File: src/rtl/psram_define_pkg.sv
// Shared definitions for the PSRAM QPI link: opcodes and the responder FSM state type.
package psram_define_pkg;

    localparam logic [7:0] PSRAM_CMD_QREAD  = 8'hEB;
    localparam logic [7:0] PSRAM_CMD_QWRITE = 8'h38;

    typedef enum logic [2:0] {
        S_IDLE,
        S_CMD,
        S_ADDR,
        S_DUMMY,
        S_RDATA,
        S_WDATA,
        S_IGNORE
    } psram_state_t;

endpackage

File: src/rtl/psram_pin_sync.sv
// Two-flop synchronizer for SCK, CE and IO as one bus so they stay aligned,
// plus single-cycle SCK rise/fall pulses derived from the synchronized clock.
module psram_pin_sync #(
    parameter int W = 4
) (
    input  logic         clk_i,
    input  logic         rst_n_i,
    input  logic         sck_i,
    input  logic         ce_i,
    input  logic [W-1:0] io_i,
    output logic         ce_s_o,
    output logic [W-1:0] io_s_o,
    output logic         rise_o,
    output logic         fall_o
);

    // CE resets to the deselected level so release from reset never looks like a select.
    localparam logic [W+1:0] RST_VAL = {1'b0, 1'b1, {W{1'b0}}};

    logic [W+1:0] r_meta;
    logic [W+1:0] r_sync;
    logic         r_sck_q;
    logic         w_sck_s;

    always_ff @(posedge clk_i or negedge rst_n_i) begin
        if (!rst_n_i) begin
            r_meta  <= RST_VAL;
            r_sync  <= RST_VAL;
            r_sck_q <= 1'b0;
        end else begin
            r_meta  <= {sck_i, ce_i, io_i};
            r_sync  <= r_meta;
            r_sck_q <= r_sync[W+1];
        end
    end

    assign w_sck_s = r_sync[W+1];
    assign ce_s_o  = r_sync[W];
    assign io_s_o  = r_sync[W-1:0];
    assign rise_o  = w_sck_s & ~r_sck_q;
    assign fall_o  = ~w_sck_s & r_sck_q;

endmodule

File: src/rtl/psram_qpi_slave.sv
// QPI PSRAM responder: decodes quad read (0xEB) / quad write (0x38) from oversampled
// SCK/CE/IO and serves them through a byte-wide memory port with 1-clk read latency.
module psram_qpi_slave #(
    parameter int ADDR_WIDTH = 24,
    parameter int DUMMY_CYC  = 6
) (
    input  logic                  clk_i,
    input  logic                  rst_n_i,
    input  logic                  psram_sck_i,
    input  logic                  psram_ce_i,
    input  logic [3:0]            psram_io_in_i,
    output logic [3:0]            psram_io_out_o,
    output logic [3:0]            psram_io_en_o,
    output logic                  mem_req_o,
    output logic                  mem_we_o,
    output logic [ADDR_WIDTH-1:0] mem_addr_o,
    output logic [7:0]            mem_wdata_o,
    input  logic [7:0]            mem_rdata_i,
    output logic                  cmd_err_o
);

    import psram_define_pkg::*;

    localparam int ADDR_NIB = (ADDR_WIDTH + 3) / 4;
    localparam int SHIFT_W  = ADDR_NIB * 4;
    localparam int CNT_MAX  = (DUMMY_CYC > ADDR_NIB) ? DUMMY_CYC : ADDR_NIB;
    localparam int CNT_W    = $clog2(CNT_MAX + 1);

    localparam logic [CNT_W-1:0] ADDR_LAST  = CNT_W'(ADDR_NIB - 1);
    localparam logic [CNT_W-1:0] DUMMY_LAST = CNT_W'(DUMMY_CYC - 1);

    logic                  w_ce_s;
    logic [3:0]            w_io_s;
    logic                  w_rise;
    logic                  w_fall;
    logic [SHIFT_W-1:0]    w_shift_nxt;
    logic [ADDR_WIDTH-1:0] w_addr_in;
    logic [7:0]            w_rd_byte;

    psram_state_t          r_state;
    logic [CNT_W-1:0]      r_cnt;
    logic [SHIFT_W-1:0]    r_shift;
    logic                  r_is_wr;
    logic [ADDR_WIDTH-1:0] r_addr;
    logic [3:0]            r_wnib;
    logic [7:0]            r_rd_buf;
    logic                  r_rd_pend;
    logic [7:0]            r_dshift;
    logic                  r_phase;
    logic [3:0]            r_io_out;
    logic [3:0]            r_io_en;
    logic                  r_mem_req;
    logic                  r_mem_we;
    logic [ADDR_WIDTH-1:0] r_mem_addr;
    logic [7:0]            r_mem_wdata;
    logic                  r_cmd_err;

    psram_pin_sync #(.W(4)) u_sync (
        .clk_i   (clk_i),
        .rst_n_i (rst_n_i),
        .sck_i   (psram_sck_i),
        .ce_i    (psram_ce_i),
        .io_i    (psram_io_in_i),
        .ce_s_o  (w_ce_s),
        .io_s_o  (w_io_s),
        .rise_o  (w_rise),
        .fall_o  (w_fall)
    );

    assign w_shift_nxt = {r_shift[SHIFT_W-5:0], w_io_s};
    assign w_addr_in   = w_shift_nxt[ADDR_WIDTH-1:0];
    // Forward the memory response when it arrives on the same clk as the fall that needs it.
    assign w_rd_byte   = r_rd_pend ? mem_rdata_i : r_rd_buf;

    always_ff @(posedge clk_i or negedge rst_n_i) begin
        if (!rst_n_i) begin
            r_state     <= S_IDLE;
            r_cnt       <= '0;
            r_shift     <= '0;
            r_is_wr     <= 1'b0;
            r_addr      <= '0;
            r_wnib      <= '0;
            r_rd_buf    <= '0;
            r_rd_pend   <= 1'b0;
            r_dshift    <= '0;
            r_phase     <= 1'b0;
            r_io_out    <= '0;
            r_io_en     <= '0;
            r_mem_req   <= 1'b0;
            r_mem_we    <= 1'b0;
            r_mem_addr  <= '0;
            r_mem_wdata <= '0;
            r_cmd_err   <= 1'b0;
        end else begin
            r_mem_req <= 1'b0;
            r_cmd_err <= 1'b0;
            r_rd_pend <= r_mem_req & ~r_mem_we;
            if (r_rd_pend && !w_ce_s) begin
                r_rd_buf <= mem_rdata_i;
            end

            if (w_ce_s && (r_state != S_IDLE)) begin
                r_state   <= S_IDLE;
                r_io_en   <= '0;
                r_io_out  <= '0;
                r_rd_pend <= 1'b0;
            end else begin
                case (r_state)
                    S_IDLE: begin
                        if (!w_ce_s) begin
                            r_state <= S_CMD;
                            r_cnt   <= '0;
                        end
                    end

                    S_CMD: begin
                        if (w_rise) begin
                            r_shift <= w_shift_nxt;
                            r_cnt   <= r_cnt + 1'b1;
                            if (r_cnt == CNT_W'(1)) begin
                                r_cnt <= '0;
                                case (w_shift_nxt[7:0])
                                    PSRAM_CMD_QREAD: begin
                                        r_is_wr <= 1'b0;
                                        r_state <= S_ADDR;
                                    end
                                    PSRAM_CMD_QWRITE: begin
                                        r_is_wr <= 1'b1;
                                        r_state <= S_ADDR;
                                    end
                                    default: begin
                                        r_cmd_err <= 1'b1;
                                        r_state   <= S_IGNORE;
                                    end
                                endcase
                            end
                        end
                    end

                    S_ADDR: begin
                        if (w_rise) begin
                            r_shift <= w_shift_nxt;
                            r_cnt   <= r_cnt + 1'b1;
                            if (r_cnt == ADDR_LAST) begin
                                r_cnt  <= '0;
                                r_addr <= w_addr_in;
                                if (r_is_wr) begin
                                    r_state <= S_WDATA;
                                end else begin
                                    r_mem_req  <= 1'b1;
                                    r_mem_we   <= 1'b0;
                                    r_mem_addr <= w_addr_in;
                                    r_phase    <= 1'b0;
                                    r_state    <= (DUMMY_CYC == 0) ? S_RDATA : S_DUMMY;
                                end
                            end
                        end
                    end

                    S_DUMMY: begin
                        if (w_rise) begin
                            if (r_cnt == DUMMY_LAST) begin
                                r_cnt   <= '0;
                                r_state <= S_RDATA;
                            end else begin
                                r_cnt <= r_cnt + 1'b1;
                            end
                        end
                    end

                    S_RDATA: begin
                        if (w_fall) begin
                            r_phase <= ~r_phase;
                            if (!r_phase) begin
                                // High nibble: consume the prefetched byte and fetch the next one.
                                r_dshift   <= w_rd_byte;
                                r_io_out   <= w_rd_byte[7:4];
                                r_io_en    <= 4'hF;
                                r_addr     <= r_addr + 1'b1;
                                r_mem_req  <= 1'b1;
                                r_mem_we   <= 1'b0;
                                r_mem_addr <= r_addr + 1'b1;
                            end else begin
                                r_io_out <= r_dshift[3:0];
                            end
                        end
                    end

                    S_WDATA: begin
                        if (w_rise) begin
                            if (r_cnt == '0) begin
                                r_wnib <= w_io_s;
                                r_cnt  <= CNT_W'(1);
                            end else begin
                                r_cnt       <= '0;
                                r_mem_req   <= 1'b1;
                                r_mem_we    <= 1'b1;
                                r_mem_addr  <= r_addr;
                                r_mem_wdata <= {r_wnib, w_io_s};
                                r_addr      <= r_addr + 1'b1;
                            end
                        end
                    end

                    S_IGNORE: begin
                    end

                    default: begin
                        r_state <= S_IDLE;
                    end
                endcase
            end
        end
    end

    assign psram_io_out_o = r_io_out;
    assign psram_io_en_o  = r_io_en;
    assign mem_req_o      = r_mem_req;
    assign mem_we_o       = r_mem_we;
    assign mem_addr_o     = r_mem_addr;
    assign mem_wdata_o    = r_mem_wdata;
    assign cmd_err_o      = r_cmd_err;

endmodule

File: config.mk
export PLATFORM = asap7
export DESIGN_NAME = psram_qpi_slave
export DESIGN_NICKNAME = d
export VERILOG_FILES = /design/src/rtl/psram_define_pkg.sv /design/src/rtl/psram_pin_sync.sv /design/src/rtl/psram_qpi_slave.sv
export SDC_FILE = /design/constraint.sdc
export NUM_CORES = 1
export LEC_CHECK = 0
export BUFFER_PORTS_ARGS = -buffer_cell BUFx2_ASAP7_75t_R
export CAP_MARGIN = 0
export CORE_AREA = 1.5 1.5 16.6 16.8
export CORNER = WC
export CTS_CLUSTER_DIAMETER = 40
export DETAILED_ROUTE_END_ITERATION = 16
export DIE_AREA = 0 0 18.1 18.3
export PLACE_DENSITY = 0.66
export SYNTH_ARGS = -nofsm -noshare
export SYNTH_HDL_FRONTEND = slang
export SYNTH_SLANG_ARGS = --single-unit
File: constraint.sdc
# times in ps, capacitances in fF
create_clock -name clk_i -period 969 [get_ports clk_i]
set_input_delay 145.35 -clock clk_i [delete_from_list [all_inputs] [get_ports clk_i]]
set_output_delay 145.35 -clock clk_i [all_outputs]
set_load 2 [all_outputs]
==> summary.md, run 1 <==
| Metric | Value |
|---|---|
| Status | `finished, final reports clean` |
| Synth area leader | `DFFASRHQNx1` |
| Antenna Cells | `0` |
| Register area share after synthesis | `46.2%` |
| Vias in the first global route | `6160` |
| Clk buf depth | `2` |
| Routed Antenna Nets | `0` |
| Tot Pwr | `0.586 mW` |
| Startpoint Class | `register` |
| Largest net degree at the start of global routing | `68` |
| Placement Cell Area | `109 um^2` |
| Main combinational cell family by area after synthesis | `compound AO/OA/AOI/OAI gates` |
| Tcrit/Tclk final | `76.3%` |
| Total gr overflow | `0` |
| CTS buffer count | `17` |
| Cell with the most instances after synthesis | `DFFASRHQNx1` |
| DP HPWL | `1370 um` |
| Adder-Cell Fraction of Synth Area | `0%` |
| Final nets | `870` |
| Simple-Gate Fraction of Synth Area | `18.4%` |
| Design Area, Final | `115 um^2` |
| Setup crit end kind | `register` |
| Port Buffer Count | `58` |
| Die footprint | `331 um^2` |
| Core area | `228 um^2` |
| TritonRoute pass-1 iters | `4` |
| Synth area leaders | `DFFASRHQNx1, AOI21x1, AO21x1` |
| Mapped Area | `100 um^2` |
| Seq. cell area | `46.2 um^2` |
| Placer Congestion | `0.573` |
| WP data arrival | `825 ps` |
| Top-Level Pins | `59` |
| Die W | `18.1 um` |
| Setup TNS | `0 ps` |
| DRC Markers | `0` |
| Synth top area share | `46.2%` |
| Layout area overhead | `14.5%` |
| Actual slew at the worst max-slew pin | `241 ps` |
| Hold buffers post-CTS | `0` |
| Tmin final | `739 ps` |
| Clock Latency Late Sink | `124 ps` |
| Most frequent cells after synthesis | `DFFASRHQNx1, INVx1, AO21x1, AOI21x1, BUFx2` |
| Overall routing resource usage | `7.30%` |
| Fillers | `1218` |
| Ys flop type | `DFFASRHQNx1` |
| Reg2reg end | `mem_wdata_o[7]$_DFFE_PN0P_` |
| Drt total wl | `1970 um` |
| Max-slew violation count | `0` |
| Detailed-route via count | `7042` |
| Yosys warning count | `1` |
| CTS tree | `built` |
| Skew final | `8.57 ps` |
| XOR/XNOR share of the synthesized area | `2.08%` |
| Worst setup endpoint | `mem_wdata_o[7]$_DFFE_PN0P_` |
| Clk sink count | `122` |
| PostCTS Resize Cnt | `0` |
| CP max FO | `33` |
| Max Cap Viol | `0` |
| Multi-input gate area in the final layout | `46.1 um^2` |
| Cells on worst reg2reg path | `7` |
| Routed WL per cell | `2.01 um` |
| Critical path origin | `r_state[0]$_DFFE_PN0P_` |
| Layout cell share with drive strength beyond 1 | `26.0%` |
| Compound-Gate Fraction of Synth Area | `25.6%` |
| RSZ-0062 raised after global routing | `false` |
| Post-CTS Setup Inserts | `0` |
| Critical path type | `reg -> reg` |
| Syn_area_per_cell | `0.143 um^2` |
| R2r startpoint | `r_state[0]$_DFFE_PN0P_` |
| Netlist cell types | `35` |
| Hold violation count in the final report | `0` |
| Clock transition at path regs | `23 ps` |
| R2R Setup Slk | `230 ps` |
| Final setup viols | `0` |
| Worst slew margin | `24.6%` |
| Synth Register Bits | `122` |
| Max Freq | `1.35 GHz` |
| Critical Path RT | `1055 ps` |
| Hold crit path type | `in -> reg` |
| Synthesized instance count | `700` |
| Drt first-iter violations | `203` |
| First-pass GRT wire length | `3200 um` |
| Worst VDD drop | `0.00158 V` |
| Pwr Density | `5120 nW/um^2` |
| Pleak | `1110 nW` |
| H-tree depth | `4` |
| Initial Util | `43.9%` |
| Root Driver | `BUFx4` |
| Num rows | `56` |
| Async S/R FF share, synth | `100%` |
| Vias/cell | `7.19` |
| Die Y-Extent | `18.3 um` |
[critical path, stage by stage, from the launching register on]
cell and delay [ps]:
DFFASRHQNx1 166, INVx1 134, OA211x2 112, OR3x1 47
AO21x2 42, INVx2 77, NAND2x1 87, AOI21x1 30
[cell type report]
cell class              instances  share of cell area (%)
flip-flops and latches        122                    40.4
tie cells                     122                    4.66
repair buffers                 66                    4.29
well taps                     112                    2.85
clock inverters                11                   0.903
inverters                      82                    3.16
clock buffers                  21                    3.54
multi-input cells             443                    40.2
[power by group]
part	internal [mW]	switching (mW)	total [mW]
combinational	0.111	0.113	0.225
sequential	0.179	0.0580	0.237
clock	0.0728	0.0517	0.125
[sequential cells by signal, summed over array words and instances, names as in the netlist, 3 cells and up]
register        cells
mem_addr_o         24
mem_wdata_o         8
psram_io_out_o      4
r_addr             24
r_cnt               3
r_dshift            4
r_rd_buf            8
r_shift            20
r_state             3
r_wnib              4
u_sync.r_meta       6
u_sync.r_sync       6
[logic make-up after synthesis]
family | Yosys count
flops | 122
xor+xnor | 13
buf+inv | 134
simple gates | 200
compound gates | 230
other cells | 1
[metal layers]
layer  GRT usage (%)  up-vias  wire, um
M7                 0        -         0
M6                 0        0         0
M5              1.48        0        38
M4              2.01       47       178
M3              13.1      406       915
M2              19.5     3989       833
M1                 -     2600         -
[how the worst min path moves through the flow]
stage                                    start                    endpoint  slack (ps)  cells after the start
finish                              psram_ce_i  u_sync.r_meta[4]$_DFF_PN1_          21                      1
global route                        psram_ce_i  u_sync.r_meta[4]$_DFF_PN1_          13                      1
CTS                                 psram_ce_i  u_sync.r_meta[4]$_DFF_PN1_          16                      1
detailed placement  u_sync.r_meta[0]$_DFF_PN0_  u_sync.r_sync[0]$_DFF_PN0_          68                      1
global placement    u_sync.r_meta[1]$_DFF_PN0_  u_sync.r_sync[1]$_DFF_PN0_          68                      1
floorplan           u_sync.r_meta[0]$_DFF_PN0_  u_sync.r_sync[0]$_DFF_PN0_          67                      1
[layout by cell type (no fill, tap or decap), types with 4 or more instances in the layout]
cell / netlist / routed
DFFASRHQNx1: 122 / 122
TIEHIx1: 1 / 122
INVx1: 80 / 80
BUFx2: 44 / 64
AOI21x1: 53 / 53
AO21x1: 53 / 52
OA21x2: 42 / 42
AND3x1: 37 / 37
OR3x1: 36 / 36
NAND2x1: 34 / 34
OA211x2: 27 / 27
AND2x2: 24 / 24
OAI21x1: 23 / 23
NOR2x1: 22 / 22
BUFx10: 0 / 19
OR4x1: 14 / 14
OR2x2: 13 / 13
OAI22x1: 13 / 13
XNOR2x2: 10 / 10
AND4x1: 7 / 7
AOI22x1: 6 / 6
INVx5: 0 / 6
AND5x1: 5 / 5
AO22x1: 4 / 4
[per-stage QoR]
stage	cells	worst slack (ps)	util (%)	hold WS [ps]
after floorplan	821	437	-	67.2
after global placement	947	245	48.1	67.7
after detailed placement	947	237	48.1	67.9
after CTS	979	236	50.3	16.1
after global routing	979	198	50.3	12.7
final	979	230	50.3	20.7
Note: power is estimated with default switching activity, not from simulation.
==> run 2: changes to the inputs <==
- ABC_AREA: unset -> 1
- CORE_AREA: 1.5 1.5 16.6 16.8 -> 1.5 1.5 17.1 17.3
- DIE_AREA: 0 0 18.1 18.3 -> 0 0 18.6 18.8
- clock period: 969 -> 740 ps (I/O delays scaled with it)
==> summary.md, run 2 <==
| Metric | Value |
|---|---|
| Largest net degree at the start of global routing | `50 (-26%)` |
| Most Crowded Layer GR | `M2` |
| Hold buffers post-CTS | `6 (+6)` |
| Tot Pwr | `0.854 mW (+46%)` |
| Most frequent cells in the layout | `DFFASRHQNx1, TIEHIx1, INVx1` |
| Hold crit path type | `in -> async` |
| Mapped Area | `107 um^2 (+7.4%)` |
| Synthesized instance count | `801 (+14%)` |
| Detailed-route via count | `7147 (+1.5%)` |
| Die W | `18.6 um (+2.8%)` |
| Clk sink count | `122 (unchanged)` |
| Pwr Density | `6900 nW/um^2 (+35%)` |
| Synth area leaders | `DFFASRHQNx1, NOR2x1, NAND2x1` |
| M3 Resource Use GR | `13.3% (+0.20 points)` |
| Port Buffer Count | `58 (unchanged)` |
| Synth top area share | `43.0% (-3.2 points)` |
| Max Cap Viol | `0 (unchanged)` |
| Netlist cell types | `33 (-5.7%)` |
| Layout area overhead | `15.3%` |
| Layout cell share with drive strength beyond 1 | `18.2% (-7.7 points)` |
| Most frequent cells after synthesis | `DFFASRHQNx1, INVx1, NOR2x1` |
| Ys flop type | `DFFASRHQNx1` |
| CTS buffer count | `17 (unchanged)` |
| Worst VDD drop | `0.00226 V (+44%)` |
| Cell with the most instances after synthesis | `DFFASRHQNx1` |
| Actual slew at the worst max-slew pin | `269 ps (+28.0 ps)` |
| Core area | `244 um^2 (+6.9%)` |
| Final WS setup | `117 ps (-113 ps)` |
| Vias in the first global route | `6347 (+3.0%)` |
| Final nets | `996 (+14%)` |
| Async S/R FF share, synth | `100% (unchanged)` |
| Setup TNS | `0 ps (unchanged)` |
| Placer Congestion | `0.554 (-3.3%)` |
| Vias/cell | `6.45 (-10%)` |
| Place WS | `129 ps (-108 ps)` |
| Critical Path RT | `828 ps (-227 ps)` |
| Slowest-stage cell, CP | `DFFASRHQNx1` |
| Die footprint | `350 um^2 (+5.6%)` |
| RSZ-0062 raised after global routing | `false` |
| Routed WL per cell | `1.77 um (-12%)` |
| Sw Pwr | `0.365 mW (+64%)` |
| Pleak | `1130 nW (+1.5%)` |
| Total gr overflow | `0 (unchanged)` |
| Max Freq | `1.60 GHz (+19%)` |
| Routed Antenna Nets | `0 (unchanged)` |
| Setup crit end kind | `register` |
| Placement Cell Area | `118 um^2 (+8.1%)` |
| Design Area, Final | `124 um^2 (+8.1%)` |
| Drt total wl | `1970 um (unchanged)` |
| CTS tree | `built` |
| Critical path cell sequence | `INVx4, OAI21x1, AND2x2, INVx2, AO21x2, BUFx5, NAND2x1, OA21x2` |
| Clock transition at path regs | `22 ps (about the same)` |
| TritonRoute pass-1 iters | `4 (unchanged)` |
| Comb pwr share | `48.9% (+11 points)` |
| Tmin final | `623 ps (-116 ps)` |
| GR Util M4 | `1.62% (-0.39 points)` |
| Final setup viols | `0 (unchanged)` |
| Clk pwr share | `18.4% (-2.8 points)` |
| WP data arrival | `712 ps (-114 ps)` |
| DP HPWL | `1470 um (+6.8%)` |
| Skew final | `7.99 ps (-0.582 ps)` |
| PostCTS Resize Cnt | `0 (unchanged)` |
| Startpoint Class | `register` |
| Worst path bufs/invs | `3 (+1)` |
| M2 Resource Use GR | `18.0% (-1.5 points)` |
| Syn_area_per_cell | `0.134 um^2 (-6.2%)` |
| Yosys warning count | `1 (unchanged)` |
| Final core utilization | `50.9% (+0.57 points)` |
| Power Internal | `0.488 mW (+35%)` |
| CP max FO | `22 (-33%)` |
| DRC Markers | `0 (unchanged)` |
| H-tree depth | `4 (unchanged)` |
| Register area share after synthesis | `43.0% (-3.2 points)` |
| Tcrit/Tclk final | `84.3% (+8.0 points)` |
| Antenna Cells | `0 (unchanged)` |
| Critical path type | `reg -> reg` |
| Max-slew violation count | `0 (unchanged)` |
| First-pass GRT wire length | `3200 um (+0.16%)` |
| Overall routing resource usage | `7.07% (-0.23 points)` |
| Sequential Power Share | `32.7% (-7.7 points)` |
| Initial Util | `44.1% (+0.19 points)` |
| Synth area leader | `DFFASRHQNx1` |
| Top-Level Pins | `59 (unchanged)` |
| Drt first-iter violations | `120 (-41%)` |
| Root Driver | `BUFx4` |
| Status | `finished, final reports clean` |
| Switching part of the total | `42.8% (+4.8 points)` |
| Hold violation count in the final report | `0 (unchanged)` |
| Synth Register Bits | `122 (unchanged)` |
| Die Y-Extent | `18.8 um (+2.7%)` |
| Crit path max-delay family | `buffers and inverters` |
| Num rows | `58 (+3.6%)` |
| Slowest stage delay, CP | `153 ps (-13 ps)` |
| Clk buf depth | `2 (unchanged)` |
| Worst slew margin | `15.8% (-8.7 points)` |
| R2R Setup Slk | `117 ps (-113 ps)` |
| Clock Latency Late Sink | `123 ps (about the same)` |
| Post-CTS Setup Inserts | `0 (unchanged)` |
## run 2: changes by cell type after synthesis, sizes merged, moves of 13 or more
cell,change
AND3,-27
AO21,+18
BUF,-14
INV,+41
NAND2,+70
NOR2,+94
OA21,-18
OA211,-26
OAI21,+33
OR3,-19
OR4,-13
## run 2: logic make-up (layout without fill, tap and decap cells)
logic type      after synthesis  in the layout  synth area share [%]
other cells                   1            122                0.0407
xor+xnor                     11             11                  1.64
flops                       122            122                  43.0
compound gates              219            219                  21.9
simple gates                287            287                  25.1
buf+inv                     161            231                  8.22
## run 2: layout make-up
cell class,count,area [um^2]
clock buffers,19,3.75
clock inverters,12,1.31
fillers,1318,120
inverters,123,5.50
multi-input cells,517,52.4
flip-flops and latches,122,46.2
well taps,116,3.38
tie cells,122,5.34
repair buffers,77,6.02
## run 2: final timing paths
path	startpoint	cells after the start	endpoint
worst max-delay path	r_state[2]$_DFFE_PN0P_	8	r_shift[16]$_DFFE_PN0P_
worst min-delay path	rst_n_i	1	mem_addr_o[18]$_DFFE_PN0P_
worst max register to register	r_state[2]$_DFFE_PN0P_	8	r_shift[16]$_DFFE_PN0P_
worst min register to register	u_sync.r_meta[4]$_DFF_PN1_	1	u_sync.r_sync[4]$_DFF_PN1_
max in group asynchronous	rst_n_i	2	u_sync.r_sync[5]$_DFF_PN0_
min in group clk_i	psram_sck_i	2	u_sync.r_meta[5]$_DFF_PN0_
## run 2: per-stage QoR
step,cells,hold WS (ps)
after floorplan,922,67.2
after global placement,1071,67.4
after detailed placement,1071,67.8
after CTS,1108,8.88
after global routing,1108,3.62
final,1108,6.87
## run 2: power by group through the flow
stage | registers [mW] | clock network [mW] | logic (mW)
after floorplan | 0.264 | 0 | 0.378
after global placement | 0.282 | 0 | 0.416
after detailed placement | 0.282 | 0 | 0.419
after CTS | 0.279 | 0.160 | 0.420
after global routing | 0.284 | 0.165 | 0.443
final | 0.279 | 0.158 | 0.418
## run 2: metal layers
metal | up-vias | wire length [um]
M1 | 2772 | -
M2 | 3993 | 853
M3 | 333 | 929
M4 | 49 | 138
M5 | 0 | 44
M6 | 0 | 0
M7 | - | 0
==> run 3: changes to the inputs <==
- clock period: 740 -> 630 ps (I/O delays scaled with it)
==> summary.md, run 3 (same netlist as run 2, synthesis figures left out) <==
| Metric | Value |
|---|---|
| Die W | `18.6 um (unchanged)` |
| DP HPWL | `1470 um (+0.20%)` |
| Sw Pwr | `0.435 mW (+19%)` |
| Worst VDD drop | `0.00267 V (+18%)` |
| Die Y-Extent | `18.8 um (unchanged)` |
| Critical Path RT | `720 ps (-108 ps)` |
| Startpoint Class | `register` |
| Worst slew margin | `27.1% (+11 points)` |
| Placement Cell Area | `119 um^2 (+0.16%)` |
| Fillers | `1353 (+2.7%)` |
| Setup crit end kind | `register` |
| Comb pwr share | `49.2% (+0.3 points)` |
| Clock transition at path regs | `24 ps (+2 ps)` |
| M3 routed WL | `951 um (+2.4%)` |
| Port Buffer Count | `58 (unchanged)` |
| CTS buffer count | `17 (unchanged)` |
| Status | `finished, final reports clean` |
| CP max FO | `20 (-9.1%)` |
| Overall routing resource usage | `7.15% (+0.088 points)` |
| WP data arrival | `664 ps (-48 ps)` |
| Total gr overflow | `0 (unchanged)` |
| Antenna Cells | `0 (unchanged)` |
| Hold buffers post-CTS | `13 (+7)` |
| DRC Markers | `0 (unchanged)` |
| Layout cell share with drive strength beyond 1 | `19.2% (+0.98 points)` |
| R2R Setup Slk | `57 ps (-60 ps)` |
| Cells on worst reg2reg path | `8 (unchanged)` |
| Pwr Density | `8050 nW/um^2 (+17%)` |
| Root Driver | `BUFx4` |
| Hold path depth | `2` |
| Post-CTS Setup Inserts | `0 (unchanged)` |
| R2r startpoint | `r_state[1]$_DFFE_PN0P_` |
| Design Area, Final | `125 um^2 (+1.0%)` |
| Actual slew at the worst max-slew pin | `233 ps (-36.0 ps)` |
| Die footprint | `350 um^2 (unchanged)` |
| Hold crit path type | `in -> reg` |
| Most frequent cells in the layout | `DFFASRHQNx1, TIEHIx1, INVx1` |
| Tcrit/Tclk final | `91.0% (+6.8 points)` |
| Tot Pwr | `1.01 mW (+18%)` |
| Final setup viols | `0 (unchanged)` |
| Max-slew violation count | `0 (unchanged)` |
| Core area | `244 um^2 (unchanged)` |
| CTS tree | `built` |
| Hold Path End | `r_rd_buf[3]$_DFFE_PN0P_` |
| Routed Antenna Nets | `0 (unchanged)` |
| DRT M2 WL | `861 um (+0.94%)` |
| Top-Level Pins | `59 (unchanged)` |
| Hold violation count in the final report | `0 (unchanged)` |
| Power Internal | `0.573 mW (+17%)` |
| M4 wire length | `135 um (-2.2%)` |
| Routed WL per cell | `1.78 um (+0.29%)` |
| Hold Crit Start | `mem_rdata_i[3]` |
| TritonRoute pass-1 iters | `4 (unchanged)` |
| Tmin final | `573 ps (-50.0 ps)` |
| Final nets | `1007 (+1.1%)` |
| Skew final | `8.52 ps (+0.532 ps)` |
| Drt first-iter violations | `100 (-17%)` |
| Clk buf depth | `2 (unchanged)` |
| Hold WS | `5.96 ps (-0.910 ps)` |
| Layout area overhead | `16.5%` |
| Num rows | `58 (unchanged)` |
| Initial Util | `44.1% (unchanged)` |
| Reg2reg end | `r_shift[9]$_DFFE_PN0P_` |
| Critical path type | `reg -> reg` |
| Drt total wl | `1990 um (+1.4%)` |
| Switching part of the total | `43.1% (+0.35 points)` |
| Setup TNS | `0 ps (unchanged)` |
| Vias in the first global route | `6357 (+0.16%)` |
| Clock Latency Late Sink | `125 ps (+2 ps)` |
| PostCTS Resize Cnt | `0 (unchanged)` |
| Clk sink count | `122 (unchanged)` |
| Detailed-route via count | `7114 (-0.46%)` |
| Vias/cell | `6.35 (-1.5%)` |
| Max Freq | `1.74 GHz (+8.7%)` |
| Pleak | `1140 nW (+1.1%)` |
| RSZ-0062 raised after global routing | `false` |
| First-pass GRT wire length | `3240 um (+1.3%)` |
| Max Cap Viol | `0 (unchanged)` |
| Clk pwr share | `18.7% (+0.3 points)` |
| Placer Congestion | `0.558 (+0.67%)` |
| Largest net degree at the start of global routing | `67 (+34%)` |
| Sequential Power Share | `32.1% (-0.6 points)` |
| H-tree depth | `4 (unchanged)` |
==> run 3: changes by cell type in the layout (fill, tap and decap cells not counted), sizes merged <==
cell,previous run,this run
INV,134,133
CKINVDC,1,3
BUF,96,107
==> run 3: routing by layer <==
layer  track usage, %  part of all wire (%)  vias up
M6                  0                     0        0
M4               1.74                   6.8       54
M2               17.9                    43     3967
M1                  -                     -     2795
M5               1.88                   2.3        0
M7                  0                     0        -
M3               13.6                    48      298
==> run 3: final cells by class <==
type	count	area, um^2	share of cell area [%]
tie cells	122	5.34	4.26
repair buffers	88	6.79	5.43
flip-flops and latches	122	46.2	36.9
clock buffers	19	3.62	2.89
inverters	123	5.50	4.39
well taps	116	3.38	2.70
multi-input cells	517	52.4	41.8
clock inverters	13	1.97	1.57
==> run 3: power groups by stage <==
stage          Combinational (mW)  Sequential [mW]  Clock, mW
2_1_floorplan               0.444            0.310          0
3_3_place_gp                0.493            0.326          0
3_5_place_dp                0.497            0.327          0
4_1_cts                     0.499            0.324      0.191
5_1_grt                     0.526            0.329      0.197
6_report                    0.496            0.323      0.189
==> run 3: how the worst max path moves through the flow <==
stage                                    endpoint                   start  slack, ps
final                      r_shift[9]$_DFFE_PN0P_  r_state[1]$_DFFE_PN0P_         57
after global routing       r_addr[16]$_DFFE_PN0P_  r_state[0]$_DFFE_PN0P_         38
after CTS                 r_shift[15]$_DFFE_PN0P_  r_state[1]$_DFFE_PN0P_         61
after detailed placement   r_addr[19]$_DFFE_PN0P_  r_state[0]$_DFFE_PN0P_         65
after global placement     r_addr[18]$_DFFE_PN0P_  r_state[0]$_DFFE_PN0P_         68
after floorplan            r_shift[2]$_DFFE_PN0P_  r_state[1]$_DFFE_PN0P_        168
==> run 3: critical path: stages (launching register included) <==
cell and delay, ps:
DFFASRHQNx1 138, NAND2x2 43, OAI21x1 68, AND2x2 56, INVx2 29, AO21x2 82, BUFx6f 59, NAND2x1 22
OA21x2 35
==> run 3: metrics by stage <==
stage                     cells  util [%]  setup WS, ps
final                      1120      51.4          56.6
after global routing       1120      51.4          38.0
after CTS                  1119      51.4          60.6
after detailed placement   1074      48.7          64.7
after global placement     1074      48.7          68.4
after floorplan             922         -           168
